**src/rtl/matrix_loader.sv**
```systemverilog
// Stream-in loader for the inverse_matrix engine: collects one framed N*N matrix,
// launches the engine with a start pulse and serves registered element reads.
module matrix_loader #(
  parameter int unsigned N  = 3,
  parameter int unsigned W  = 32,
  parameter int unsigned AW = $clog2(N*N)
) (
  input  logic          clk,
  input  logic          rst_n,
  input  logic          in_valid,
  output logic          in_ready,
  input  logic [W-1:0]  in_data,
  input  logic          in_last,
  output logic          start,
  input  logic          eng_done,
  output logic          busy,
  input  logic [AW-1:0] rd_addr,
  output logic [W-1:0]  rd_data,
  output logic          err_len,
  output logic [15:0]   frames
);

  localparam int unsigned NN = N * N;

  typedef enum logic [1:0] {
    S_LOAD = 2'd0,
    S_FIRE = 2'd1,
    S_WAIT = 2'd2
  } state_e;

  state_e         state_q, state_d;
  logic           in_ready_q, in_ready_d;
  logic           busy_q, busy_d;
  logic           start_q, start_d;

  logic [AW-1:0]  cnt_q, cnt_d;
  logic           err_q, err_d;
  logic [15:0]    frames_q, frames_d;
  logic [W-1:0]   rd_data_q, rd_data_d;
  logic [W-1:0]   mem_q [NN];

  logic           xfer;
  logic           at_end;
  logic           complete;
  logic           frame_err;

  assign xfer      = in_valid && (state_q == S_LOAD);
  assign at_end    = (cnt_q == AW'(NN - 1));
  assign complete  = xfer && at_end && in_last;
  assign frame_err = xfer && (in_last != at_end);

  // State register; handshake/status outputs are registered alongside it
  always_ff @(posedge clk or negedge rst_n) begin
    if (!rst_n) begin
      state_q    <= S_LOAD;
      in_ready_q <= 1'b1;
      busy_q     <= 1'b0;
      start_q    <= 1'b0;
    end else begin
      state_q    <= state_d;
      in_ready_q <= in_ready_d;
      busy_q     <= busy_d;
      start_q    <= start_d;
    end
  end

  // Next-state logic
  always_comb begin
    state_d = state_q;
    case (state_q)
      S_LOAD:  if (complete) state_d = S_FIRE;
      S_FIRE:  state_d = S_WAIT;
      S_WAIT:  if (eng_done) state_d = S_LOAD;
      default: state_d = S_LOAD;
    endcase
  end

  // Outputs decoded from the upcoming state so they line up with it after the edge
  always_comb begin
    in_ready_d = 1'b0;
    busy_d     = 1'b1;
    start_d    = 1'b0;
    if (state_d == S_LOAD) begin
      in_ready_d = 1'b1;
      busy_d     = 1'b0;
    end
    if (state_d == S_FIRE) start_d = 1'b1;
  end

  // Element counter, sticky framing error, frame counter and read mux
  always_comb begin
    cnt_d    = cnt_q;
    err_d    = err_q;
    frames_d = frames_q;
    if (xfer) begin
      cnt_d = (at_end || in_last) ? '0 : cnt_q + AW'(1);
    end
    if (frame_err) err_d = 1'b1;
    if (state_q == S_FIRE) frames_d = frames_q + 16'd1;
    rd_data_d = (32'(rd_addr) < NN) ? mem_q[rd_addr] : '0;
  end

  always_ff @(posedge clk or negedge rst_n) begin
    if (!rst_n) begin
      cnt_q     <= '0;
      err_q     <= 1'b0;
      frames_q  <= '0;
      rd_data_q <= '0;
      for (int unsigned i = 0; i < NN; i++) mem_q[i] <= '0;
    end else begin
      cnt_q     <= cnt_d;
      err_q     <= err_d;
      frames_q  <= frames_d;
      rd_data_q <= rd_data_d;
      // Erroneous elements are still written; the frame is simply never launched
      if (xfer) mem_q[cnt_q] <= in_data;
    end
  end

  assign in_ready = in_ready_q;
  assign busy     = busy_q;
  assign start    = start_q;
  assign rd_data  = rd_data_q;
  assign err_len  = err_q;
  assign frames   = frames_q;

endmodule

```
**config.mk**
```make
export PLATFORM = ihp-sg13g2
export DESIGN_NAME = matrix_loader
export DESIGN_NICKNAME = d
export VERILOG_FILES = /design/src/rtl/matrix_loader.sv
export SDC_FILE = /design/constraint.sdc
export NUM_CORES = 1
export LEC_CHECK = 0
export BUFFER_PORTS_ARGS = -buffer_cell sg13g2_buf_2
export CORE_ASPECT_RATIO = 0.7
export CORE_MARGIN = 22
export CORE_UTILIZATION = 47
export CTS_CLUSTER_SIZE = 8
export DETAILED_ROUTE_END_ITERATION = 10
export PLACE_DENSITY = 0.67
export SLEW_MARGIN = 25
export SYNTH_ARGS = -nofsm -noshare
export SYNTH_HDL_FRONTEND = slang
export SYNTH_SLANG_ARGS = --single-unit
export TNS_END_PERCENT = 100
```
**constraint.sdc**
```tcl
create_clock -name clk -period 1.5 [get_ports clk]
set_input_delay 0.075 -clock clk [delete_from_list [all_inputs] [get_ports clk]]
set_output_delay 0.075 -clock clk [all_outputs]
set_load 0.02 [all_outputs]
```
==> results of run 1 <==
-- how the worst max path moves through the flow --
stage | start | endpoint | slack, ns | cells after the start
finish | cnt_q[2] | mem_q[13] | 0.11 | 6
global route | cnt_q[2] | mem_q[9] | 0.01 | 6
CTS | cnt_q[2] | mem_q[22] | 0.10 | 6
detailed placement | cnt_q[2] | mem_q[15] | 0.11 | 6
global placement | cnt_q[2] | mem_q[22] | 0.12 | 6
floorplan | state_q[0] | mem_q[225] | 0.25 | 6
-- synthesized netlist by cell type (6+ instances only) --
library cell	n
dfrbpq_1	345
nor3_1	37
xnor2_1	12
buf_2	9
buf_4	34
o21ai_1	40
buf_1	31
a21o_1	34
mux2_1	344
nor2_1	66
mux2_2	8
buf_8	31
nand2_1	8
inv_1	6
mux4_1	32
-- flip-flops by register name, indices dropped and copies added (netlist names) --
register and flops:
state_q 2, in_ready 1, frames 16, err_len 1
mem_q 288, rd_data 32, busy 1, cnt_q 4
-- timing repair --
| item | CTS | global route |
|---|---|---|
| gates resized for setup | 0 | 1 |
| setup endpoints to repair | 0 | 1 |
| hold endpoints to repair | 37 | 0 |
| hold buffers | 32 | 0 |
-- critical path, stage by stage, from the launching register on --
cell and delay (ns):
dfrbpq_1 0.19, buf_1 0.17, nor3_2 0.16, nor2b_1 0.16
buf_2 0.18, buf_2 0.20, mux2_1 0.20
-- cell families (layout without fill, tap and decap cells) --
kind of cell | Yosys count | count (layout) | synth area share
AO/OA/AOI/OAI | 75 | 75 | 0.02822
XOR/XNOR | 17 | 17 | 0.008664
buffers and inverters | 111 | 393 | 0.05491
flip-flops | 345 | 345 | 0.5934
multiplexers | 384 | 384 | 0.2676
AND/OR/NAND/NOR | 151 | 151 | 0.04727
-- power breakdown --
part           total, mW  internal, mW  switching, mW
clock               8.38          5.62           2.76
sequential          16.4          15.6          0.755
combinational       3.04          1.97           1.07
-- cell type report --
cell class	count	area (sq um)
Multi-Input combinational cell	627	10020
Clock buffer	58	2631
Clock inverter	1	5.443
Timing Repair Buffer	328	3275
Sequential cell	345	16900
Fill cell	2958	27100
Inverter	6	32.66
-- routing by layer --
| layer | vias to the layer above | part of all wire |
|---|---|---|
| Metal5 | - | 0 |
| Metal4 | 0 | 0.0029 |
| Metal3 | 43 | 0.48 |
| Metal2 | 4358 | 0.51 |
| Metal1 | 4720 | - |
-- stage by stage --
stage | util | instances
floorplan | - | 1083
global placement | 0.4952 | 1273
detailed placement | 0.4953 | 1274
CTS | 0.5480 | 1365
global route | 0.5481 | 1365
finish | 0.5481 | 1365
-- placed cells by master (no fill, tap or decap) --
master	netlist	routed
nand2b_1	5	5
nand2_1	8	8
and2_1	4	4
nand3b_1	1	1
dfrbpq_1	345	345
and3_1	2	2
nor4_1	2	2
nor3_2	1	1
nor2_2	5	5
buf_8	31	15
mux2_1	344	344
xnor2_1	12	12
o21ai_1	40	40
nand4_1	2	2
buf_4	34	12
xor2_1	5	5
buf_16	0	58
nand3_1	5	5
nor2b_1	3	3
dlygate4sd3_1	0	32
nand2_2	1	1
buf_1	31	119
mux4_1	32	32
buf_2	9	150
or2_1	2	2
mux2_2	8	8
and4_1	2	2
nor2_1	66	66
nor4_2	5	5
inv_1	6	7
a21oi_1	1	1
nor3_1	37	37
a21o_1	34	34
==> results.md, run 1 <==
- In the post-synthesis netlist, the biggest area contributors are dfrbpq_1, mux2_1, mux4_1, buf_8, buf_4.
- Counting every net in the synthesized netlist gives 1,124.
- Data on the critical path is required at its endpoint by 1.65 ns.
- The clock-pin slew on the worst setup and hold paths is 0.03 ns.
- The worst flop-to-flop path startpoint is cnt_q[2].
- The predominant post-synthesis flop cell is dfrbpq_1.
- The final-report hold violation count came to 0.
- The top-level port count is 93.
- The worst reg2reg path depth is 6.
- The clock reaches the later pin of the worst-skew pair after 0.27 ns.
- The worst hold path belongs to the class input port to register.
- The top cell type by total area after synthesis is dfrbpq_1.
- The power after layout is 27.77 mW.
- The kind of capture point of the worst setup path is a register.
- The H-tree was split into 3 levels.
- The remaining global-route overflow is 0.
- The final-report max-slew violation count is 0.
- The critical path data arrival time is 1.54 ns.
- The routed length on Metal4 is 144 microns.
- The total length of routed wires is 49,600 microns.
- The end of the worst register-to-register path is mem_q[13].
- The TritonCTS clock tree is done.
- The flow ran to the end, and the final reports show no timing, DRC or antenna violations.
- The path with the worst hold slack has its endpoint at mem_q[256].
- After synthesis, the mean cell area works out to 26.30 sq um.
- The Metal2 wire length is 25,500 microns.
- The number of failing setup endpoints in the final timing report is 0.
- Of the post-synthesis cell area, the dominant cell type holds 0.5934.
- For this run, the number of Yosys warnings is 1.
- The setup TNS is 0 ns.
- For this run, global-route usage on Metal4 was measured as 0.
- The TritonCTS buffer count is 53.
- The net count of the finished layout is 1,402.
- The routed length per placed instance is 36.34 microns.
- The worst path meets setup with 0.1104 ns of slack.
- The initial antenna violation count came to 0.
- The minimum clock period after layout is 1.390 ns.
- The largest fanout of any net on the critical path is 8.
- Of the synthesized area, sequential elements account for 0.5934.
- The area of the mapped netlist is 28,480 sq um.
- The die span in y is 250.0 microns.
- The power density over the cells is 845.0 nW/um^2.
- The area growth from synthesis to final layout is 15.38%.
- The initial utilization of the core area, before any placement, comes to 0.4750.
- Counting every instance in the synthesized netlist gives 1,083.
- The final weighted congestion in routability-driven placement is 0.4702.
- Once detailed placement completed, the half-perimeter wirelength came to 36,280 microns.
- In this run the cell area measured after placement is 29,700 sq um.
- Counting flops and latches in the post-synthesis netlist gives 345.
- The global routing usage summed across all routing layers is 0.07729.
- Entering global routing, the biggest net connects 9 pins.
- After floorplanning, the core was divided into 54 placement rows.
- The Metal2 demand-to-capacity share in global routing is 0.1766.
- Once detail routing completed, the nets flagged for antenna violations numbered 0.
- The worst pin sits at a relative slew slack of 0.8645.
- The die span in x is 338.2 microns.
- The netlist uses 31 different library cells.
- The core box area is 59,960 sq um.
- For this run, design rule violations remaining after detail routing come to 0.
- The worst setup path is launched from a register.
- The achievable clock frequency is 719.6 MHz.
- The critical path in this run is classified as register to register.
- The library cell used as clock root buffer is buf_16.
- The routed wire length on Metal3 is 23,950 microns.
- The setup slack of the worst register-to-register path is 0.11 ns.
- The max-fanout violation count is 0.
- The design received a total of 0 well taps at floorplan.
- The number of vias per cell is 6.682.
- The post-CTS setup buffer count is 0.
- After global routing, the most crowded layer is Metal2.
- The reported leakage power is 1968 nW.
- 0 antenna diodes ended up in the layout.
- The via count of the first global-routing pass was 10,430.
- The cell count of the worst hold path is 2.
- The Metal3 demand-to-capacity share in global routing is 0.1362.
- Before CTS, the worst setup slack after placement is 0.1086 ns.
- Summing all non-filler instances in the final layout gives an area of 32,860 sq um.
- The first detailed-routing pass took 4 iterations.
- IR analysis of the VDD net gives a maximum drop of 12.29 mV.
- The worst hold path begins at in_data[0].
- The count of buffers from port buffering is 92.
- The number of clock sinks seen by CTS is 345.
- The tool flagged a number of max-cap violations equal to 0.
- The first global-routing pass estimated 76,350 microns of wire.
- The smallest hold slack is 0.03624 ns.
- Across all layers, the routed design uses 9,121 vias.
- The maximum buffer depth of the clock tree is 3.
- The proportion of layout cells with a drive suffix above 1 is 0.1868.
- The worst setup skew after layout is 0.006847 ns.
- Setup repair after global routing left no endpoint under its margin.
- The transition time of the tightest slew-check pin is 0.3399 ns.
- The first routing iteration left 250 violations.
- The total die area is 84,540 sq um.
- The share of the clock period used by the worst path is 0.9264.
No activity file was read; power rests on OpenSTA's default activity.
==> inputs of run 2 (changes only) <==
--- a/config.mk
+++ b/config.mk
@@ -5,10 +5,12 @@
 export SDC_FILE = /design/constraint.sdc
 export NUM_CORES = 1
 export LEC_CHECK = 0
+export ABC_AREA = 1
 export BUFFER_PORTS_ARGS = -buffer_cell sg13g2_buf_2
 export CORE_ASPECT_RATIO = 0.7
 export CORE_MARGIN = 22
 export CORE_UTILIZATION = 47
+export CTS_CLUSTER_DIAMETER = 40
 export CTS_CLUSTER_SIZE = 8
 export DETAILED_ROUTE_END_ITERATION = 10
 export PLACE_DENSITY = 0.67
==> results.md, run 2 <==
- Result of the run: finished, violations left (was finished clean).
- The final reports fail on max-fanout violations.
- The share of the clock period used by the worst path is 0.9319 (was 0.9264).
- The number of vias in the routed layout is 12,920 (was 9,121).
- The core box area is 58,370 sq um (was 59,960 sq um).
- The share of the synthesized area in the top cell type is 0.6043 (was 0.5934).
- The critical setup path kind is register to register (unchanged).
- The number of synthesized register bits is 345 (unchanged).
- The achievable clock frequency is 715.4 MHz (was 719.6 MHz).
- The number of clock sinks seen by CTS is 345 (unchanged).
- The count of H-tree levels built during CTS is 4 (was 3).
- The number of tap instances came to 0 (unchanged).
- The origin of the worst min-delay path is rd_addr[1] (was in_data[0]).
- Setup repair after global routing missed its margin: true (was false).
- The total number of placement rows is 53 (was 54).
- The largest fanout of any net on the critical path came to 5 (was 8).
- The power density over the cells is 991.4 nW/um^2 (was 845.0 nW/um^2).
- The area of the mapped netlist was 27,970 sq um (was 28,480 sq um).
- The critical path data required time came to 1.69 ns (was 1.65 ns).
- The TritonCTS buffer count is 74 (was 53).
- The routed length per placed instance is 27.28 microns (was 36.34 microns).
- The final setup slack of the worst path is 0.1021 ns (was 0.1104 ns).
- The worst flop-to-flop path startpoint is frames[0] (was cnt_q[2]).
- The area growth from synthesis to final layout is 25.81% (was 15.38%).
- The library cell used as clock root buffer is buf_16 (unchanged).
- The transition time of the tightest slew-check pin is 0.2833 ns (was 0.3399 ns).
- The post-detailed-placement half-perimeter wirelength is 42,310 microns (was 36,280 microns).
- The global routing usage summed across all routing layers came to 0.09046 (was 0.07729).
- The final weighted congestion in routability-driven placement is 0.4874 (was 0.4702).
- The remaining global-route overflow is 0 (unchanged).
- The destination of the worst hold path is rd_data[9] (was mem_q[256]).
- The cell count of the worst hold path is 4 (was 2).
- The combinational share of power is 0.124 (was 0.109).
- The setup TNS is 0 ns (unchanged).
- The top cell type by total area after synthesis is dfrbpq_1 (unchanged).
- The pre-CTS worst setup slack came to 0.03028 ns (was 0.1086 ns).
- The proportion of layout cells with a drive suffix above 1 came to 0.1456 (was 0.1868).
- The most common cell in the synthesized netlist is o21ai_1 (was dfrbpq_1).
- The initial antenna violation count is 0 (unchanged).
- The number of remaining DRC errors is 0 (unchanged).
- The detailed-router iteration count before antenna repair is 4 (unchanged).
- The die span in x came to 335.6 microns (was 338.2 microns).
- The largest net degree at the start of global routing is 17 (was 9).
- The smallest hold slack is 0.1159 ns (was 0.03624 ns).
- The clock share of power came to 0.340 (was 0.302).
- The clock-pin slew on the worst setup and hold paths is 0.02 ns (was 0.03 ns).
- The cell-internal power is 27.90 mW (was 23.18 mW).
- The type of the tightest min-delay check was input port to register (unchanged).
- The sequential fraction of the synthesis area is 0.6043 (was 0.5934).
- The count of nets after finishing is 2,117 (was 1,402).
- The most common cell after layout, fill and taps aside is o21ai_1 (was dfrbpq_1).
- The top register by number of flip-flops is mem_q (unchanged).
- The number of distinct standard cells referenced by the synthesized netlist was 23 (was 31).
- The minimum clock period after layout is 1.398 ns (was 1.390 ns).
- The die span in y is 248.1 microns (was 250.0 microns).
- The setup slack of the worst register-to-register path is 0.10 ns (was 0.11 ns).
- Commonest non-fill, non-tap cells in the layout: o21ai_1, dfrbpq_1, nand2_1, buf_1, inv_1 (was dfrbpq_1, mux2_1, buf_2, buf_1, nor2_1).
- The share of total power consumed by net switching is 0.2002 (was 0.1651).
- The count of buffers from port buffering is 92 (unchanged).
- The worst setup skew after layout is 0.006591 ns (was 0.006847 ns).
- The TritonCTS clock tree is done (unchanged).
- The maximum buffer depth of the clock tree is 3 (unchanged).
- The number of failing setup endpoints in the final timing report was 0 (unchanged).
- The number of nets with antenna violations after routing is 0 (unchanged).
- The violation count after the first detailed-routing iteration is 554 (was 250).
- The register share of total power was 0.535 (was 0.589).
- The launching instance or port of the critical path is frames[0] (was cnt_q[2]).
- The insertion delay to the later sink of the worst-skew pair is 0.31 ns (was 0.27 ns).
- The via count of the first global-routing pass is 13,470 (was 10,430).
- The end of the worst register-to-register path is frames[15] (was mem_q[13]).
- The initial cell density of the core was 0.4792 (was 0.4750).
- The number of vias per cell is 6.104 (was 6.682).
- The wire length of the first global-routing pass is 90,510 microns (was 76,350 microns).
- The total die area is 83,250 sq um (was 84,540 sq um).
- The max-capacitance violation count is 0 (unchanged).
- The kind of capture point of the worst setup path is a register (unchanged).
- The number of flip-flops under the largest register name is 288 (unchanged).
- The critical path data arrival time came to 1.59 ns (was 1.54 ns).
- The maximum VDD drop was 33.71 mV (was 12.29 mV).
- The reported leakage power is 1720 nW (was 1968 nW).
- The kind of start point of the critical path is a register (unchanged).
- The final-report hold violation count was 0 (unchanged).
- Most area-consuming cells after synthesis: dfrbpq_1, o21ai_1, nand2_1, nand3_1, buf_1 (was dfrbpq_1, mux2_1, mux4_1, buf_8, buf_4).
- The total length of routed wires is 57,710 microns (was 49,600 microns).
- The final-report max-slew violation count is 0 (unchanged).
- The max-fanout violation count is 1 (was 0).
- The worst reg2reg path depth is 8 (was 6).
- The number of warnings issued by yosys came to 1 (unchanged).
- Ranking of synthesized cells by instance count: o21ai_1, dfrbpq_1, nand2_1, inv_1, buf_1 (was dfrbpq_1, mux2_1, nor2_1, o21ai_1, nor3_1).
- The mean post-synth cell area is 16.33 sq um (was 26.30 sq um).
- The antenna cell count is 0 (unchanged).
- The switching component of the power came to 6.984 mW (was 4.586 mW).
- The number of filler cells placed in the layout came to 2,964 (was 2,958).
- The post-route core utilization is 0.6028 (was 0.5481).
- The worst-case headroom to the max-slew limit was 0.8870 (was 0.8645).
- The predominant post-synthesis flop cell was dfrbpq_1 (unchanged).
- The number of nets produced by synthesis is 1,754 (was 1,124).
- The number of instances in the synthesized netlist is 1,713 (was 1,083).
- The top-level port count is 93 (unchanged).
-- run 2: kinds of logic after synthesis --
group / after synthesis / synth area share
XOR/XNOR: 10 / 0.005190
AO/OA/AOI/OAI: 523 / 0.1698
AND/OR/NAND/NOR: 561 / 0.1590
flip-flops: 345 / 0.6043
buffers and inverters: 274 / 0.06176
-- run 2: cell type report --
class                   count  area (sq um)  area share
inverters                 152         836.4     0.02377
repair buffers            409          3952      0.1123
multi-input cells        1094          9355      0.2659
clock inverters            27         186.9    0.005311
flip-flops and latches    345         16910      0.4805
clock buffers              89          3950      0.1123
-- run 2: critical path: stages, from the launching register on --
cell and delay (ns):
dfrbpq_2 0.21, nand2_2 0.06, nor3_2 0.07, nand4_1 0.18, nor3_2 0.18, nand3_1 0.15
nor3_2 0.20, nand3_1 0.14, xnor2_1 0.10
-- run 2: power groups by stage --
| stage | combinational, mW | sequential [mW] | clock [mW] |
|---|---|---|---|
| after detailed placement | 4.20 | 18.7 | 0 |
| after CTS | 4.32 | 18.7 | 11.9 |
| final | 4.34 | 18.7 | 11.9 |
| after floorplan | 2.87 | 18.4 | 0 |
| after global routing | 4.94 | 18.9 | 12.3 |
| after global placement | 4.03 | 18.7 | 0 |
-- run 2: metal layers --
layer	wire length, microns	vias up	global-route usage
Metal1	-	6675	-
Metal2	28770	6005	0.2080
Metal3	27560	237	0.1581
Metal4	1392	0	0.0005139
Metal5	0	-	0
-- run 2: worst max path at each step --
| stage | cells after the start | slack [ns] | to |
|---|---|---|---|
| 2_1_floorplan | 9 | 0.08 | frames[15] |
| 3_3_place_gp | 8 | 0.10 | mem_q[181] |
| 3_5_place_dp | 9 | 0.03 | mem_q[118] |
| 4_1_cts | 10 | 0.07 | mem_q[118] |
| 5_1_grt | 8 | -0.07 | frames[15] |
| 6_report | 8 | 0.10 | frames[15] |
-- run 2: what timing repair did --
action,in CTS,in global routing
setup endpoints to repair,11,22
setup buffers,3,8
hold endpoints to repair,35,0
hold buffers,34,0
pin swaps,1,6
resized for setup,0,11
-- run 2: metrics by stage --
| stage | instance area (sq um) | total power [mW] | instances |
|---|---|---|---|
| 6_report | 35190 | 34.89 | 2116 |
| 5_1_grt | 35190 | 36.20 | 2116 |
| 4_1_cts | 35100 | 34.93 | 2108 |
| 3_5_place_dp | 30370 | 22.92 | 1955 |
| 3_3_place_gp | 30370 | 22.69 | 1954 |
| 2_1_floorplan | 27970 | 21.32 | 1713 |
==> inputs of run 3 (changes only) <==
--- a/config.mk
+++ b/config.mk
@@ -13,7 +13,8 @@
 export CTS_CLUSTER_DIAMETER = 40
 export CTS_CLUSTER_SIZE = 8
 export DETAILED_ROUTE_END_ITERATION = 10
-export PLACE_DENSITY = 0.67
+export PLACE_DENSITY = 0.77
+export SETUP_SLACK_MARGIN = 0.4
 export SLEW_MARGIN = 25
 export SYNTH_ARGS = -nofsm -noshare
 export SYNTH_HDL_FRONTEND = slang
==> results.md, run 3 (same netlist as run 2, synthesis figures left out) <==
- Result of the run: finished clean (was finished, violations left).
- The most common cell after layout, fill and taps aside is o21ai_1 (unchanged).
- The routed length on Metal4 was 4581 microns (was 1392 microns).
- The Metal2 wire length is 35,100 microns (was 28,770 microns).
- The number of failing setup endpoints in the final timing report is 0 (unchanged).
- The number of filler cells placed in the layout came to 2,477 (was 2,964).
- The critical path data required time is 1.66 ns (was 1.69 ns).
- The filler-free cell count of the finished design is 2,170 (was 2,116).
- The number of nets with antenna violations after routing is 0 (unchanged).
- The kind of start point of the critical path is a register (unchanged).
- The proportion of layout cells with a drive suffix above 1 was 0.2300 (was 0.1456).
- The detailed-router iteration count before antenna repair came to 5 (was 4).
- The routed wire length on Metal3 is 29,440 microns (was 27,560 microns).
- The clock-pin slew on the worst setup and hold paths is 0.03 ns (was 0.02 ns).
- The max-fanout violation count is 0 (was 1).
- The longest individual stage delay on the worst path is 0.20 ns (was 0.21 ns).
- The initial cell density of the core is 0.4792 (unchanged).
- The die span in x is 335.6 microns (unchanged).
- Setup repair after global routing missed its margin: true (unchanged).
- The power density over the cells is 901.4 nW/um^2 (was 991.4 nW/um^2).
- The top-level port count is 93 (unchanged).
- The largest fanout of any net on the critical path is 4 (was 5).
- The register share of total power is 0.547 (was 0.535).
- The combinational share of power is 0.164 (was 0.124).
- The area growth from synthesis to final layout is 37.39% (was 25.81%).
- The routed length per placed instance is 31.89 microns (was 27.28 microns).
- The number of vias per cell is 6.624 (was 6.104).
- The total die area was 83,250 sq um (unchanged).
- The achievable clock frequency is 722.0 MHz (was 715.4 MHz).
- The final-report hold violation count was 0 (unchanged).
- The violation count after the first detailed-routing iteration is 1,031 (was 554).
- The highest metal layer with signal wires is Metal5 (was Metal4).
- The count of buffers from port buffering came to 92 (unchanged).
- The number of clock sinks seen by CTS is 345 (unchanged).
- The max-capacitance violation count is 0 (unchanged).
- The share of the clock period used by the worst path was 0.9234 (was 0.9319).
- The share of total power consumed by net switching is 0.2189 (was 0.2002).
- The number of tap instances came to 0 (unchanged).
- The antenna cell count is 0 (unchanged).
- The reported leakage power is 1659 nW (was 1720 nW).
- The critical setup path kind was register to register (unchanged).
- The top register by number of flip-flops was mem_q (unchanged).
- The TritonCTS buffer count is 62 (was 74).
- The insertion delay to the later sink of the worst-skew pair is 0.28 ns (was 0.31 ns).
- The kind of capture point of the worst setup path is a register (unchanged).
- The post-detailed-placement half-perimeter wirelength is 42,980 microns (was 42,310 microns).
- The clock share of power came to 0.289 (was 0.340).
- The largest net degree at the start of global routing was 9 (was 17).
- The switching component of the power is 7.584 mW (was 6.984 mW).
- The TritonCTS clock tree is done (unchanged).
- The buffer and inverter count on the worst path is 9 (was 0).
- The count of H-tree levels built during CTS is 3 (was 4).
- The core box area is 58,370 sq um (unchanged).
- The die span in y came to 248.1 microns (unchanged).
- The global routing usage summed across all routing layers is 0.09520 (was 0.09046).
- The via count of the first global-routing pass is 13,630 (was 13,470).
- The remaining global-route overflow is 0 (unchanged).
- The number of remaining DRC errors is 0 (unchanged).
- The type of the tightest min-delay check is input port to asynchronous set/reset pin (was input port to register).
- The total number of placement rows is 53 (unchanged).
- The number of flip-flops under the largest register name is 288 (unchanged).
- The number of vias in the routed layout came to 14,370 (was 12,920).
- The maximum VDD drop is 20.16 mV (was 33.71 mV).
- The final weighted congestion in routability-driven placement is 0.4953 (was 0.4874).
- The maximum buffer depth of the clock tree is 3 (unchanged).
- The library cell used as clock root buffer is buf_16 (unchanged).
- The worst setup skew after layout is 0.006659 ns (was 0.006591 ns).
- The worst-path cell with the longest stage delay is dfrbpq_2 (unchanged).
- The cell class contributing the biggest share of worst-path delay is buffers and inverters (was simple AND/OR/NAND/NOR gates).
- The transition time of the tightest slew-check pin is 0.2911 ns (was 0.2833 ns).
- The worst-case headroom to the max-slew limit is 0.8839 (was 0.8870).
- The minimum clock period after layout is 1.385 ns (was 1.398 ns).
- The count of nets after finishing is 2,178 (was 2,117).
- Critical path cell sequence: inv_2 -> nand3_1 -> buf_4 -> buf_8 -> nor2_2 -> nand2_2 -> buf_2 -> buf_2 -> buf_1 -> buf_2 -> buf_8 -> buf_8 -> nand2_2 -> a21oi_2 (was nand2_2 -> nor3_2 -> nand4_1 -> nor3_2 -> nand3_1 -> nor3_2 -> nand3_1 -> xnor2_1).
- The wire length of the first global-routing pass is 94,980 microns (was 90,510 microns).
- The final-report max-slew violation count came to 0 (unchanged).
- The initial antenna violation count is 0 (unchanged).
- The cell total after placement is 1,962 (was 1,955).
- The cell-internal power is 27.05 mW (was 27.90 mW).
- Commonest non-fill, non-tap cells in the layout: o21ai_1, dfrbpq_1, nand2_1, buf_1, inv_1 (unchanged).
- The critical path data arrival time came to 1.54 ns (was 1.59 ns).
- The setup TNS came to 0 ns (unchanged).
- The total length of routed wires is 69,210 microns (was 57,710 microns).
[run 3: changes by cell type in the layout (fill, tap and decap cells not counted), moves of 5 or more]
cell and change:
nand2_2 +92, buf_16 +39, dfrbpq_1 -5, buf_8 +67
buf_4 -17, inv_1 -9, dfrbpq_2 +5, buf_1 -22
buf_2 -8, nand2_1 -92
[run 3: worst reg2reg max path, stage delays in order (launching register included)]
cell	delay (ns)
dfrbpq_2	0.20
inv_2	0.04
nand3_1	0.08
buf_4	0.11
buf_8	0.08
nor2_2	0.07
nand2_2	0.07
buf_2	0.09
buf_2	0.07
buf_1	0.09
buf_2	0.11
buf_8	0.09
buf_8	0.07
nand2_2	0.03
a21oi_2	0.07
[run 3: worst paths after layout]
check,from,end,slack [ns],cells after the start
max in group asynchronous,rst_n,mem_q[263],0.78,4
worst max-delay path,state_q[1],cnt_q[3],0.11,14
worst max register to register,state_q[1],cnt_q[3],0.11,14
min in group clk,rd_addr[1],rd_data[11],0.10,4
worst min-delay path,rst_n,mem_q[280],0.1,1
worst min register to register,mem_q[281],mem_q[281],0.29,2
[run 3: routing by layer]
layer | up-vias | global-route usage
Metal5 | - | 0
Metal3 | 711 | 0.1573
Metal4 | 11 | 0.003854
Metal2 | 6831 | 0.2271
Metal1 | 6820 | -
[run 3: per-stage QoR]
step,setup slack (ns),cell area [sq um],power (mW),util,hold WS (ns)
5_1_grt,0.05410,38430,35.68,0.6583,0.06419
2_1_floorplan,0.1287,28080,21.34,-,0.1720
3_3_place_gp,0.1243,30330,22.64,0.5196,0.2471
4_1_cts,0.1643,36310,33.40,0.6221,0.02674
3_5_place_dp,0.02713,30330,22.96,0.5196,0.2507
6_report,0.1150,38430,34.64,0.6583,0.09589
[run 3: area by class of cell]
type	instances	area [sq um]	area share
clock inverter	23	168.7	0.004391
multi-input combinational	1094	9736	0.2534
timing repair buffer	482	7590	0.1975
sequential	345	16920	0.4402
inverter	152	849.1	0.02210
clock buffer	74	3166	0.08239
[run 3: repair_timing]
item,4_1_cts,5_1_grt
endpoints found under the setup margin,299,298
pin swaps,11,16
hold buffers,33,0
hold endpoints to repair,33,0
setup buffers,53,25
gates resized for setup,236,212
[run 3: power groups by stage]
stage,clock [mW],combinational [mW],sequential [mW]
floorplan,0,2.89,18.4
global route,10.3,6.21,19.1
finish,10.0,5.69,18.9
global placement,0,3.96,18.7
CTS,9.92,4.77,18.7
detailed placement,0,4.20,18.8
